$ cat src/rtl/mem_wb_if.sv
// mem_wb_if: bundles the MEM->WB stage inputs and the register-file write port.
//   Pipeline controls : Stall_i, Flush_i, Valid_i
//   Write-back control: Reg_Write_i, Mem_To_Reg_i, Write_Register_i
//   Load formatting   : Load_Size_i, Load_Unsigned_i, Byte_Offset_i
//   Data              : ALU_Result_i, Mem_Data_i
//   Outputs           : Reg_Write_o, Write_Register_o, Write_Data_o, Valid_o, Retired_o
// The slave modport is the stage; the master modport is whoever drives it.
interface mem_wb_if #(
  parameter int unsigned N_bits = 32
);
  logic              Stall_i;
  logic              Flush_i;
  logic              Valid_i;
  logic              Reg_Write_i;
  logic              Mem_To_Reg_i;
  logic [1:0]        Load_Size_i;
  logic              Load_Unsigned_i;
  logic [1:0]        Byte_Offset_i;
  logic [N_bits-1:0] ALU_Result_i;
  logic [N_bits-1:0] Mem_Data_i;
  logic [4:0]        Write_Register_i;
  logic              Reg_Write_o;
  logic [4:0]        Write_Register_o;
  logic [N_bits-1:0] Write_Data_o;
  logic              Valid_o;
  logic [31:0]       Retired_o;

  modport master (
    output Stall_i, Flush_i, Valid_i, Reg_Write_i, Mem_To_Reg_i, Load_Size_i,
           Load_Unsigned_i, Byte_Offset_i, ALU_Result_i, Mem_Data_i, Write_Register_i,
    input  Reg_Write_o, Write_Register_o, Write_Data_o, Valid_o, Retired_o
  );

  modport slave (
    input  Stall_i, Flush_i, Valid_i, Reg_Write_i, Mem_To_Reg_i, Load_Size_i,
           Load_Unsigned_i, Byte_Offset_i, ALU_Result_i, Mem_Data_i, Write_Register_i,
    output Reg_Write_o, Write_Register_o, Write_Data_o, Valid_o, Retired_o
  );
endinterface

$ cat src/rtl/mem_wb_stage.sv
// mem_wb_stage: MEM/WB pipeline register for the MIPS datapath.
// Selects ALU result or load data (big-endian byte/half extraction with sign or
// zero extension), registers it with the destination and write enable, and
// drives the register file write port. Supports stall (hold) and flush (bubble,
// priority over stall); writes to $zero are suppressed. Retired_o counts
// instructions leaving WB.
//   clk   : rising-edge clock
//   reset : asynchronous active-low clear of all state
//   bus   : mem_wb_if slave (stage inputs and register-file write port)
module mem_wb_stage #(
  parameter int unsigned N_bits = 32  // load alignment assumes 32
) (
  input logic       clk,
  input logic       reset,
  mem_wb_if.slave   bus
);

  logic [7:0]        w_byte;
  logic [15:0]       w_half;
  logic [N_bits-1:0] w_load;
  logic [N_bits-1:0] w_next_data;
  logic              w_retire;

  logic              r_valid;
  logic              r_reg_write;
  logic [4:0]        r_write_register;
  logic [N_bits-1:0] r_write_data;
  logic [31:0]       r_retired;

  // Big-endian lane select: offset 0 is the most significant byte.
  always_comb begin
    w_byte = 8'h00;
    unique case (bus.Byte_Offset_i)
      2'd0: w_byte = bus.Mem_Data_i[31:24];
      2'd1: w_byte = bus.Mem_Data_i[23:16];
      2'd2: w_byte = bus.Mem_Data_i[15:8];
      2'd3: w_byte = bus.Mem_Data_i[7:0];
      default: w_byte = 8'h00;
    endcase
    // Misaligned halves fall back to the aligned half; no trap is raised here.
    w_half = bus.Byte_Offset_i[1] ? bus.Mem_Data_i[15:0] : bus.Mem_Data_i[31:16];

    unique case (bus.Load_Size_i)
      2'b01: w_load = bus.Load_Unsigned_i ? {{(N_bits-16){1'b0}}, w_half}
                                          : {{(N_bits-16){w_half[15]}}, w_half};
      2'b10: w_load = bus.Load_Unsigned_i ? {{(N_bits-8){1'b0}}, w_byte}
                                          : {{(N_bits-8){w_byte[7]}}, w_byte};
      default: w_load = bus.Mem_Data_i;
    endcase

    w_next_data = bus.Mem_To_Reg_i ? w_load : bus.ALU_Result_i;
  end

  // A flushed instruction already wrote back, so it counts as retired too.
  assign w_retire = r_valid & (bus.Flush_i | ~bus.Stall_i);

  always_ff @(posedge clk or negedge reset) begin
    if (!reset) begin
      r_valid          <= 1'b0;
      r_reg_write      <= 1'b0;
      r_write_register <= 5'd0;
      r_write_data     <= '0;
      r_retired        <= 32'd0;
    end else begin
      if (w_retire) begin
        r_retired <= r_retired + 32'd1;
      end
      if (bus.Flush_i) begin
        r_valid <= 1'b0;
      end else if (!bus.Stall_i) begin
        r_valid          <= bus.Valid_i;
        r_reg_write      <= bus.Reg_Write_i;
        r_write_register <= bus.Write_Register_i;
        r_write_data     <= w_next_data;
      end
    end
  end

  assign bus.Reg_Write_o      = r_valid & r_reg_write & (r_write_register != 5'd0);
  assign bus.Write_Register_o = r_write_register;
  assign bus.Write_Data_o     = r_write_data;
  assign bus.Valid_o          = r_valid;
  assign bus.Retired_o        = r_retired;

endmodule

$ cat src/flat_wrapper.sv
// flat-port wrapper written by rule: the top's interface ports become plain ports
module mem_wb_stage_flat 
#(
  parameter int unsigned N_bits = 32                              
)
  (clk, reset, bus_Stall_i, bus_Flush_i, bus_Valid_i, bus_Reg_Write_i, bus_Mem_To_Reg_i, bus_Load_Size_i, bus_Load_Unsigned_i, bus_Byte_Offset_i, bus_ALU_Result_i, bus_Mem_Data_i, bus_Write_Register_i, bus_Reg_Write_o, bus_Write_Register_o, bus_Write_Data_o, bus_Valid_o, bus_Retired_o);
  mem_wb_if #(.N_bits(N_bits)) bus_i ();
  input logic clk;
  input logic reset;
  input wire logic [$bits(bus_i.Stall_i)-1:0] bus_Stall_i;
  input wire logic [$bits(bus_i.Flush_i)-1:0] bus_Flush_i;
  input wire logic [$bits(bus_i.Valid_i)-1:0] bus_Valid_i;
  input wire logic [$bits(bus_i.Reg_Write_i)-1:0] bus_Reg_Write_i;
  input wire logic [$bits(bus_i.Mem_To_Reg_i)-1:0] bus_Mem_To_Reg_i;
  input wire logic [$bits(bus_i.Load_Size_i)-1:0] bus_Load_Size_i;
  input wire logic [$bits(bus_i.Load_Unsigned_i)-1:0] bus_Load_Unsigned_i;
  input wire logic [$bits(bus_i.Byte_Offset_i)-1:0] bus_Byte_Offset_i;
  input wire logic [$bits(bus_i.ALU_Result_i)-1:0] bus_ALU_Result_i;
  input wire logic [$bits(bus_i.Mem_Data_i)-1:0] bus_Mem_Data_i;
  input wire logic [$bits(bus_i.Write_Register_i)-1:0] bus_Write_Register_i;
  output wire logic [$bits(bus_i.Reg_Write_o)-1:0] bus_Reg_Write_o;
  output wire logic [$bits(bus_i.Write_Register_o)-1:0] bus_Write_Register_o;
  output wire logic [$bits(bus_i.Write_Data_o)-1:0] bus_Write_Data_o;
  output wire logic [$bits(bus_i.Valid_o)-1:0] bus_Valid_o;
  output wire logic [$bits(bus_i.Retired_o)-1:0] bus_Retired_o;
  assign bus_i.Stall_i = bus_Stall_i;
  assign bus_i.Flush_i = bus_Flush_i;
  assign bus_i.Valid_i = bus_Valid_i;
  assign bus_i.Reg_Write_i = bus_Reg_Write_i;
  assign bus_i.Mem_To_Reg_i = bus_Mem_To_Reg_i;
  assign bus_i.Load_Size_i = bus_Load_Size_i;
  assign bus_i.Load_Unsigned_i = bus_Load_Unsigned_i;
  assign bus_i.Byte_Offset_i = bus_Byte_Offset_i;
  assign bus_i.ALU_Result_i = bus_ALU_Result_i;
  assign bus_i.Mem_Data_i = bus_Mem_Data_i;
  assign bus_i.Write_Register_i = bus_Write_Register_i;
  assign bus_Reg_Write_o = bus_i.Reg_Write_o;
  assign bus_Write_Register_o = bus_i.Write_Register_o;
  assign bus_Write_Data_o = bus_i.Write_Data_o;
  assign bus_Valid_o = bus_i.Valid_o;
  assign bus_Retired_o = bus_i.Retired_o;
  mem_wb_stage #(.N_bits(N_bits)) u_core (.clk(clk), .reset(reset), .bus(bus_i));
endmodule
$ cat config.mk
export PLATFORM = ihp-sg13g2
export DESIGN_NAME = mem_wb_stage_flat
export DESIGN_NICKNAME = d
export VERILOG_FILES = /design/src/rtl/mem_wb_if.sv /design/src/rtl/mem_wb_stage.sv /design/src/flat_wrapper.sv
export SDC_FILE = /design/constraint.sdc
export NUM_CORES = 1
export LEC_CHECK = 0
export BUFFER_PORTS_ARGS = -buffer_cell sg13g2_buf_4
export CORE_ASPECT_RATIO = 0.5
export CORE_MARGIN = 22
export CORE_UTILIZATION = 40
export CTS_BUF_LIST = sg13g2_buf_8
export DETAILED_ROUTE_END_ITERATION = 10
export PLACE_DENSITY = 0.73
export SLEW_MARGIN = 20
export SYNTH_ARGS = -nofsm -noshare
export SYNTH_HDL_FRONTEND = slang
export SYNTH_SLANG_ARGS = --single-unit
$ cat constraint.sdc
create_clock -name clk -period 1.65 [get_ports clk]
set_input_delay 0.165 -clock clk [delete_from_list [all_inputs] [get_ports clk]]
set_output_delay 0.165 -clock clk [all_outputs]
set_load 0.1 [all_outputs]
* Word level (Yosys, flattened, before mapping)
Cells that the tools add are included.
Operators by class: $add $sub $neg 1, equality and inequality tests 6, multiplexer cells 8, bitwise gates (word level) 6, reduce and logical (&&, ||, !) cells 3
Operator list (number):
- $mux W32 | 3
- $pmux W32 S2 | 1
- $add A32 B1 Y32 const B | 1
- $pmux W8 S4 | 1
- $mux W16 | 1
- $eq A2 B2 Y1 const B | 3
- $reduce_bool A5 Y1 | 1
- $eq A2 B1 Y1 const B | 2
- $and A1 B1 Y1 | 3
- $logic_not A2 Y1 | 1
- $mux W1 | 2
- $ne A2 B1 Y1 const B | 1
- $not A1 Y1 | 2
- $reduce_and A2 Y1 | 1
- $or A1 B1 Y1 | 1
Storage, ports and cells: register bits after elaboration 71, input port bits 81, logic and storage cells 29

* Logic depth before layout (Yosys ltp)
Gate-level depths: netlist of run 1.
depth in word-level cells 5, mapped depth 7

* Least setup slack after synthesis of run 1
OpenSTA, ideal clock, no wires.
path kind register -> register, start point reg u_core.r_retired[11] (netlist: u_core.bus.Retired_o[11]), end point reg u_core.r_retired[29] (netlist: u_core.bus.Retired_o[29]), library setup time 0.138 ns, arrival 1.480 ns, required time 1.512 ns, path slack 0.032 ns, stages on the path, launching flop included 6, clock period less this slack 1.618 ns, cells stage by stage dfrbpq_1 -> nand4_1 -> or3_1 -> nor4_2 -> nand4_1 -> xnor2_1
Between the ends: cells in the longest elaborated chain, start to end 1
RTL lines:
- start: declaration | line mem_wb_stage.sv:28 | logic [31:0] r_retired;
- start signal: assignment | line mem_wb_stage.sv:66 | r_retired <= r_retired + 32'd1;
- $add A32 B1 Y32 | line mem_wb_stage.sv:66
Every way passes these cells. A chain may end at the register's enable or synchronous reset.

* Worst setup path after layout of run 1
Same ends and word-level chain as after synthesis.

==> results.json, run 1 <==
{
  "yosysSeqAreaShare": 0.525,
  "grt-ovfl-total": 0,
  "chipHeight_um": 135,
  "finish.utilization": 0.596,
  "synth_cell_types": 25,
  "dpl-instance-area_sq_mm": 0.00898,
  "ir_worst_vdd_mv": 11.2,
  "path_buf_inv": 0,
  "fin_nets": 671,
  "cts_tree": "built",
  "io_buffers": 151,
  "dieArea_sq_mm": 0.0305,
  "drt_pass1_iterations": 4,
  "clock.fmax_mhz": 704,
  "cap_viol_max_count": 0,
  "rows": 23,
  "cp_top_family": "simple AND/OR/NAND/NOR gates",
  "slew_violations": 0,
  "numCtsBuffers": 17,
  "fin_skew_ns": 0.00741,
  "clock_latency_ns": 0.23,
  "worstMarginPinSlew_ns": 0.397,
  "critical_path_class": "flop to flop",
  "dp_hpwl_mm": 14.8,
  "drive_gt1_frac": 0.290,
  "gr-usage-all-layers": 0.0799,
  "grt_pass1_wl_mm": 26.9,
  "endpoint_kind": "flop",
  "fanout_violations": 1,
  "htree_levels": 4,
  "drt-total-wl_mm": 17.7,
  "crit_top_cell": "nand4_1",
  "layout_common_cells": "buf_4 (151), nand2_1 (76), dfrbpq_1 (71), o21ai_1 (44), buf_1 (38)",
  "hp-class": "input pin to flop",
  "critPathLaunchType": "flop",
  "crit_fanout": 8,
  "io_pins": 152,
  "vias": 3561,
  "syn2layout_area_growth_pct": 42.2,
  "viasPerCell": 5.96,
  "crit_required_ns": 1.75,
  "final_common_cell": "buf_4",
  "syn_area_sq_mm": 0.00663,
  "ys.flop_type": "dfrbpq_1",
  "taps": 0,
  "syn-instance-count": 399,
  "crit_path_cell_trace": "nand4_1 > or3_1 > nor4_2 > nand4_1 > xnor2_1",
  "worstPathArrival_ns": 1.52,
  "routabilityCongestion": 0.550,
  "violations": "fanout limit",
  "tns_ns": 0,
  "syn_avg_cell_area_sq_um": 16.6,
  "synth_seq_cells": 71,
  "hold_viol_final": 0,
  "fin_crit_ns": 1.42,
  "fp.dieW_um": 226,
  "power.density_mw_per_mm2": 545,
  "slew_headroom": 0.842,
  "grt_max_degree": 17,
  "hold_buffers": 0,
  "drcViolationCount": 0,
  "n_antenna_cell": 0,
  "crit_path_top_delay_cell": "nor4_2",
  "grt_pass1_vias": 3763,
  "cpPeakStageDelay_ns": 0.34,
  "setup_viol": 0,
  "start_util": 0.419,
  "leakage_nw": 473,
  "min_period_over_period": 0.861,
  "post_cts_resized": 0,
  "core_area_sq_mm": 0.0158,
  "antenna_found_initial": 0,
  "drtIter0Drc": 244,
  "cts_buffer_depth": 2,
  "cts-root-buf": "buf_8",
  "clock_sinks": 71,
  "rsz0062_at_grt": "no",
  "clk_pin_slew_ns": 0.03,
  "ant_nets": 0,
  "cts_setup_buffers": 0,
  "design_area_sq_mm": 0.00943,
  "synth.net_count": 480,
  "wire_per_inst_um": 29.7,
  "status": "complete, but fails checks",
  "ys_warn_count": 1
}
==> cell usage after synthesis, types with 2 or more instances <==
master    instances  area (sq um)
nand3_1          10          90.7
nand2b_1         11          99.8
mux2_1            7           127
or2_1             2          18.1
a22oi_1          32           347
dfrbpq_1         71          3480
and2_1           11          99.8
xnor2_1          27           392
o21ai_1          44           399
nor2_1           15           109
nand2_1          76           552
nor3_1           17           154
a21oi_1          12           109
inv_1             8          43.5
xor2_1            6          87.1
and4_1            4          58.1
buf_1            20           145
nor4_1            2          21.8
a221oi_1          7           102
nor2b_1           3          27.2
nand4_1          10           109
==> worst paths after layout <==
check / startpoint / end / slack, ns / cells after the start
max in group asynchronous: reset / u_core.bus.Retired_o[25] / 0.98 / 3
min in group asynchronous: reset / u_core.bus.Write_Data_o[13] / 0.15 / 1
worst max register to register: u_core.bus.Retired_o[11] / u_core.bus.Retired_o[29] / 0.23 / 5
worst min register to register: u_core.bus.Retired_o[31] / u_core.bus.Retired_o[31] / 0.28 / 1
worst max-delay path: u_core.bus.Retired_o[11] / u_core.bus.Retired_o[29] / 0.23 / 5
worst min-delay path: bus_Flush_i / u_core.bus.Valid_o / 0.07 / 2
==> metal layers <==
layer   wire, um  up-vias  track usage
Metal5         0        -            0
Metal4       450        0            0
Metal3      7160       69        0.117
Metal2     10100     1646        0.216
Metal1         -     1846            -
==> logic make-up after synthesis <==
family	Yosys count	share of synthesized area
AOI/OAI and AO/OA	95	0.144
muxes	7	0.0192
buffers and inverters	28	0.0285
xor gates and xnor gates	33	0.0722
and+or+nand+nor	165	0.211
DFF	71	0.525
==> through the flow <==
step                setup WS, ns  cells  hold WS [ns]  total power, mW
finish                     0.229    597        0.0739             5.14
global route              0.0765    597        0.0503             5.31
CTS                        0.225    597        0.0589             5.18
detailed placement         0.241    571         0.270             3.91
global placement           0.272    571         0.268             3.90
floorplan                 0.0323    399         0.218             3.45
==> report_power, final <==
group	total (mW)	internal, mW	switching, mW
logic	1.25	0.381	0.872
clock network	1.26	0.765	0.493
registers	2.63	2.54	0.0938
total	5.14	3.69	1.46
==> state kept, by name, indices dropped and copies added (netlist names) <==
register	count
u_core.r_reg_write	1
u_core.bus.Valid_o	1
u_core.bus.Write_Data_o	32
u_core.bus.Retired_o	32
u_core.bus.Write_Register_o	5
==> area by class of cell <==
cell class | count | area [sq um]
fill | 837 | 6380
sequential | 71 | 3480
multi-input combinational | 300 | 2960
clock inverter | 9 | 49.0
clock buffer | 17 | 401
timing repair buffer | 192 | 2490
inverter | 8 | 43.5
Note: power is estimated with default switching activity, not from simulation.
==> run 2, diff against run 1 <==
--- a/config.mk
+++ b/config.mk
@@ -11,7 +11,7 @@
 export CORE_UTILIZATION = 40
 export CTS_BUF_LIST = sg13g2_buf_8
 export DETAILED_ROUTE_END_ITERATION = 10
-export PLACE_DENSITY = 0.73
+export PLACE_DENSITY = 0.76
 export SLEW_MARGIN = 20
 export SYNTH_ARGS = -nofsm -noshare
 export SYNTH_HDL_FRONTEND = slang
==> run 2 against run 1 <==
Against the previous run: the flow still finishes with violations (fanout limit); sequential power is essentially flat; global-route usage about the same; wire length rose by 2.3%; power up 0.26%; first-iteration DRC count decreased by 19%; fmax rose by 0.70%; sequential share of layout area is essentially flat; register-to-register slack hardly changed; die area stayed put; clock power hardly changed; sequential cell count stayed put; critical path depth unchanged; largest power group unchanged; highest routed layer is now Metal5.
==> results.json, run 2 (same netlist as run 1, synthesis figures left out) <==
{
  "status": "complete, but fails checks",
  "violations": "fanout limit",
  "drt_pass1_iterations": 4,
  "endpoint_kind": "flop",
  "fin_crit_ns": 1.41,
  "power.density_mw_per_mm2": 546,
  "crit_path_top_delay_cell": "nor4_2",
  "dp_hpwl_mm": 14.9,
  "rows": 23,
  "crit_required_ns": 1.76,
  "rsz0062_at_grt": "no",
  "cts_tree": "built",
  "worstMarginPinSlew_ns": 0.363,
  "antenna_found_initial": 0,
  "fin_skew_ns": 0.00661,
  "cts-root-buf": "buf_8",
  "switching_share": 0.285,
  "post_cts_resized": 0,
  "ant_nets": 0,
  "p_seq_frac": 0.511,
  "p_clk_frac": 0.246,
  "grt_pass1_wl_mm": 27.1,
  "p_switching_mw": 1.47,
  "dieArea_sq_mm": 0.0305,
  "min_period_over_period": 0.855,
  "power_frac_comb": 0.244,
  "critPathLaunchType": "flop",
  "clock_latency_ns": 0.23,
  "ir_worst_vdd_mv": 5.64,
  "cap_viol_max_count": 0,
  "critical_path_class": "flop to flop",
  "fin_nets": 673,
  "power.total_mw": 5.16,
  "setup_slack_ns": 0.239,
  "fanout_violations": 1,
  "chipHeight_um": 135,
  "rrSetupSlack_ns": 0.24,
  "dpl.cell_count": 573,
  "gr-usage-all-layers": 0.0801,
  "grt_max_degree": 17,
  "grt_pass1_vias": 3695,
  "core_area_sq_mm": 0.0158,
  "drtIter0Drc": 198,
  "drt-total-wl_mm": 18.1,
  "fp.dieW_um": 226,
  "cts_setup_buffers": 0,
  "drcViolationCount": 0,
  "cpPeakStageDelay_ns": 0.33,
  "setup_viol": 0,
  "taps": 0,
  "htree_levels": 4,
  "routabilityCongestion": 0.562,
  "leakage_nw": 470,
  "rr_startpoint": "u_core.bus.Retired_o[11]",
  "n_antenna_cell": 0,
  "vias": 3594,
  "start_util": 0.419,
  "critical_path.endpoint": "u_core.bus.Retired_o[29]",
  "setup.worst_path.start": "u_core.bus.Retired_o[11]",
  "io_pins": 152,
  "pre_cts_ws_ns": 0.251,
  "worstPathArrival_ns": 1.52,
  "slew_violations": 0,
  "clock.fmax_mhz": 709,
  "hold_buffers": 0,
  "slew_headroom": 0.855,
  "layout_common_cells": "buf_4 (151), nand2_1 (76), dfrbpq_1 (71), o21ai_1 (44), buf_1 (41)",
  "crit_fanout": 8,
  "hp-class": "input pin to flop",
  "numCtsBuffers": 17,
  "viasPerCell": 6.00,
  "crit_path_cell_trace": "nand4_1 > or3_1 > nor4_2 > nand4_1 > xnor2_1",
  "hold_viol_final": 0,
  "syn2layout_area_growth_pct": 42.4,
  "r2r-end": "u_core.bus.Retired_o[29]",
  "crit_top_cell": "nand4_1",
  "io_buffers": 151,
  "tns_ns": 0,
  "cts_buffer_depth": 2,
  "dpl-instance-area_sq_mm": 0.00899,
  "drive_gt1_frac": 0.287,
  "grt-ovfl-total": 0,
  "r2r_cells": 5,
  "wire_per_inst_um": 30.3,
  "clk_pin_slew_ns": 0.03,
  "design_area_sq_mm": 0.00944,
  "final_common_cell": "buf_4",
  "internal_power_mw": 3.69,
  "clock_sinks": 71,
  "final.fill_count": 849,
  "final_cells": 599
}
run 2: power by group through the flow:
stage | Sequential (mW) | Combinational, mW | Clock [mW]
floorplan | 3.25 | 0.199 | 0
global placement | 2.65 | 1.26 | 0
detailed placement | 2.65 | 1.27 | 0
CTS | 2.64 | 1.27 | 1.29
global route | 2.65 | 1.32 | 1.36
finish | 2.63 | 1.26 | 1.27
run 2: how the worst min path moves through the flow:
| stage | cells after the start | startpoint | endpoint | slack, ns |
|---|---|---|---|---|
| final | 2 | bus_Flush_i | u_core.bus.Valid_o | 0.07 |
| after CTS | 2 | bus_Flush_i | u_core.bus.Valid_o | 0.06 |
| after floorplan | 1 | bus_Flush_i | u_core.bus.Valid_o | 0.22 |
| after global routing | 2 | bus_Flush_i | u_core.bus.Valid_o | 0.07 |
| after detailed placement | 1 | u_core.bus.Retired_o[30] | u_core.bus.Retired_o[30] | 0.28 |
| after global placement | 1 | u_core.bus.Retired_o[31] | u_core.bus.Retired_o[31] | 0.27 |
run 2: stage by stage:
stage                      util  hold WS (ns)
after floorplan               -         0.218
after global placement    0.569         0.268
after detailed placement  0.569         0.284
after CTS                 0.597        0.0622
after global routing      0.597        0.0653
final                     0.597        0.0743
run 2: critical path, delay by kind of cell (launching register included):
family           cells  cell delay, ns
AND/OR/NAND/NOR      4            0.94
flip-flops           1            0.23
XOR/XNOR             1            0.12
run 2: cell type report:
| cell class | count | area (sq um) | share of cell area |
|---|---|---|---|
| Timing Repair Buffer | 194 | 2510 | 0.266 |
| Multi-Input combinational cell | 300 | 2960 | 0.314 |
| Clock buffer | 17 | 401 | 0.0425 |
| Clock inverter | 9 | 49.0 | 0.00519 |
| Sequential cell | 71 | 3480 | 0.368 |
| Inverter | 8 | 43.5 | 0.00461 |
run 2: metal layers:
layer   wire (um)  vias to the layer above  global-route usage
Metal5         48                        -                   0
Metal4        631                        3                   0
Metal3       7210                       99               0.115
Metal2      10200                     1631               0.220
Metal1          -                     1861                   -
==> run 3, diff against run 2 <==
==> constraint.sdc (replaced) <==
create_clock -name clk -period 1.3 [get_ports clk]
set_input_delay 0.13 -clock clk [delete_from_list [all_inputs] [get_ports clk]]
set_output_delay 0.13 -clock clk [all_outputs]
set_load 0.1 [all_outputs]
==> run 3 against run 2 <==
Against the previous run: the flow still finishes with violations (fanout limit); fmax rose by 18%; cell count up 2.5%; die area did not move; hold slack lost 0.037 ns; critical endpoint is now u_core.bus.Retired_o[30]; largest power group unchanged.
==> results.json, run 3 (same netlist as run 1, synthesis figures left out) <==
{
  "fin_skew_ns": 0.00468,
  "slew_violations": 0,
  "rows": 23,
  "start_util": 0.419,
  "core_area_sq_mm": 0.0158,
  "crit_fanout": 3,
  "final_common_cell": "buf_4",
  "taps": 0,
  "fanout_violations": 1,
  "drt-total-wl_mm": 18.1,
  "clock.fmax_mhz": 836,
  "critical_path_class": "flop to flop",
  "worstPathArrival_ns": 1.30,
  "endpoint_kind": "flop",
  "cts_buffer_depth": 2,
  "clk_pin_slew_ns": 0.03,
  "drt_pass1_iterations": 4,
  "crit_top_cell": "buf_1",
  "metal2_length_mm": 10.3,
  "numCtsBuffers": 17,
  "pre_cts_ws_ns": 0.0492,
  "design_area_sq_mm": 0.00962,
  "hold_buffers": 0,
  "drtIter0Drc": 202,
  "fin_nets": 683,
  "violations": "fanout limit",
  "dieArea_sq_mm": 0.0305,
  "dp_hpwl_mm": 15.0,
  "grt-ovfl-total": 0,
  "leakage_nw": 461,
  "vias": 3633,
  "crit_path_top_delay_cell": "dfrbpq_2",
  "cap_viol_max_count": 0,
  "setup.worst_path.start": "u_core.bus.Retired_o[14]",
  "hold_ws_ns": 0.0372,
  "syn2layout_area_growth_pct": 45.1,
  "drive_gt1_frac": 0.332,
  "antenna_found_initial": 0,
  "fp.dieW_um": 226,
  "setup_viol": 0,
  "grt_pass1_wl_mm": 26.9,
  "io_buffers": 151,
  "layout_common_cells": "buf_4 (152), nand2_1 (76), buf_1 (46), dfrbpq_1 (46), o21ai_1 (44)",
  "power.density_mw_per_mm2": 683,
  "ant_nets": 0,
  "rr_startpoint": "u_core.bus.Retired_o[14]",
  "htree_levels": 4,
  "slew_headroom": 0.855,
  "status": "complete, but fails checks",
  "grt_max_degree": 17,
  "metal4_length_um": 783,
  "min_period_over_period": 0.920,
  "cts-root-buf": "buf_8",
  "cpPeakStageDelay_ns": 0.20,
  "cts_tree": "built",
  "worstHoldStart": "bus_Flush_i",
  "worstMarginPinSlew_ns": 0.363,
  "gr-usage-all-layers": 0.0802,
  "hold_viol_final": 0,
  "clock_latency_ns": 0.23,
  "setup_slack_ns": 0.104,
  "chipHeight_um": 135,
  "critPathLaunchType": "flop",
  "viasPerCell": 5.92,
  "routabilityCongestion": 0.548,
  "wire_per_inst_um": 29.4,
  "clock_sinks": 71,
  "rsz0062_at_grt": "yes",
  "grt_pass1_vias": 3775,
  "crit_required_ns": 1.40,
  "n_antenna_cell": 0,
  "crit_path_cell_trace": "nand4_1 > buf_1 > buf_1 > nor4_2 > nand3_1 > buf_4 > nor2_1 > xor2_1",
  "hp-class": "input pin to flop",
  "dpl-instance-area_sq_mm": 0.00908,
  "metal3_length_mm": 7.01,
  "drcViolationCount": 0,
  "fin_crit_ns": 1.20,
  "ir_worst_vdd_mv": 8.78,
  "io_pins": 152
}
## run 3: cell count changes in the layout (fill, tap and decap cells not counted)
cell,previous run,this run
a21oi_1,12,11
a21oi_2,0,1
buf_1,41,46
buf_2,2,6
buf_4,151,152
dfrbpq_1,71,46
dfrbpq_2,0,25
inv_1,17,22
nor4_1,2,1
nor4_2,1,2
## run 3: worst max-delay path: cells and delay by family, from the launching register on
kind | cells | cell delay [ns]
DFF | 1 | 0.20
buffers and inverters | 3 | 0.28
xor gates and xnor gates | 1 | 0.11
and+or+nand+nor | 4 | 0.49
## run 3: repair_timing
action                                  in CTS  in global routing
endpoints found under the setup margin       0                 11
setup buffers                                0                  5
resized for setup                            0                  3
## run 3: path summary, 6_finish.rpt
| kind | slack, ns | cells after the start | to |
|---|---|---|---|
| setup reg to reg | 0.10 | 8 | u_core.bus.Retired_o[30] |
| max in group asynchronous | 0.76 | 3 | u_core.bus.Retired_o[17] |
| min in group asynchronous | 0.10 | 1 | u_core.bus.Write_Data_o[17] |
| hold / removal | 0.04 | 2 | u_core.bus.Valid_o |
| hold reg to reg | 0.28 | 1 | u_core.bus.Retired_o[31] |
| setup / recovery | 0.10 | 8 | u_core.bus.Retired_o[30] |
## run 3: routing by layer
| metal | up-vias | GRT usage | part of all wire |
|---|---|---|---|
| Metal1 | 1885 | - | - |
| Metal2 | 1665 | 0.222 | 0.57 |
| Metal3 | 83 | 0.113 | 0.39 |
| Metal4 | 0 | 0.00120 | 0.043 |
| Metal5 | - | 0 | 0 |
## run 3: metrics by stage
| step | std cells | util | power, mW | setup TNS (ns) |
|---|---|---|---|---|
| 2_1_floorplan | 399 | - | 4.39 | -0.296 |
| 3_3_place_gp | 578 | 0.574 | 4.98 | 0 |
| 3_5_place_dp | 578 | 0.574 | 4.99 | 0 |
| 4_1_cts | 609 | 0.605 | 6.61 | 0 |
| 5_1_grt | 614 | 0.608 | 6.77 | -0.00704 |
| 6_report | 614 | 0.608 | 6.57 | 0 |
## run 3: layout make-up
cell class	count	area (sq um)
fillers	837	6200
flip-flops and latches	71	3520
multi-input cells	300	2980
repair buffers	204	2590
clock buffers	17	401
clock inverters	14	76.2
inverters	8	43.5
## run 3: where the power goes
| part | switching [mW] | internal, mW |
|---|---|---|
| registers | 0.115 | 3.24 |
| logic | 1.11 | 0.488 |
| clock network | 0.627 | 0.983 |
| total | 1.86 | 4.71 |
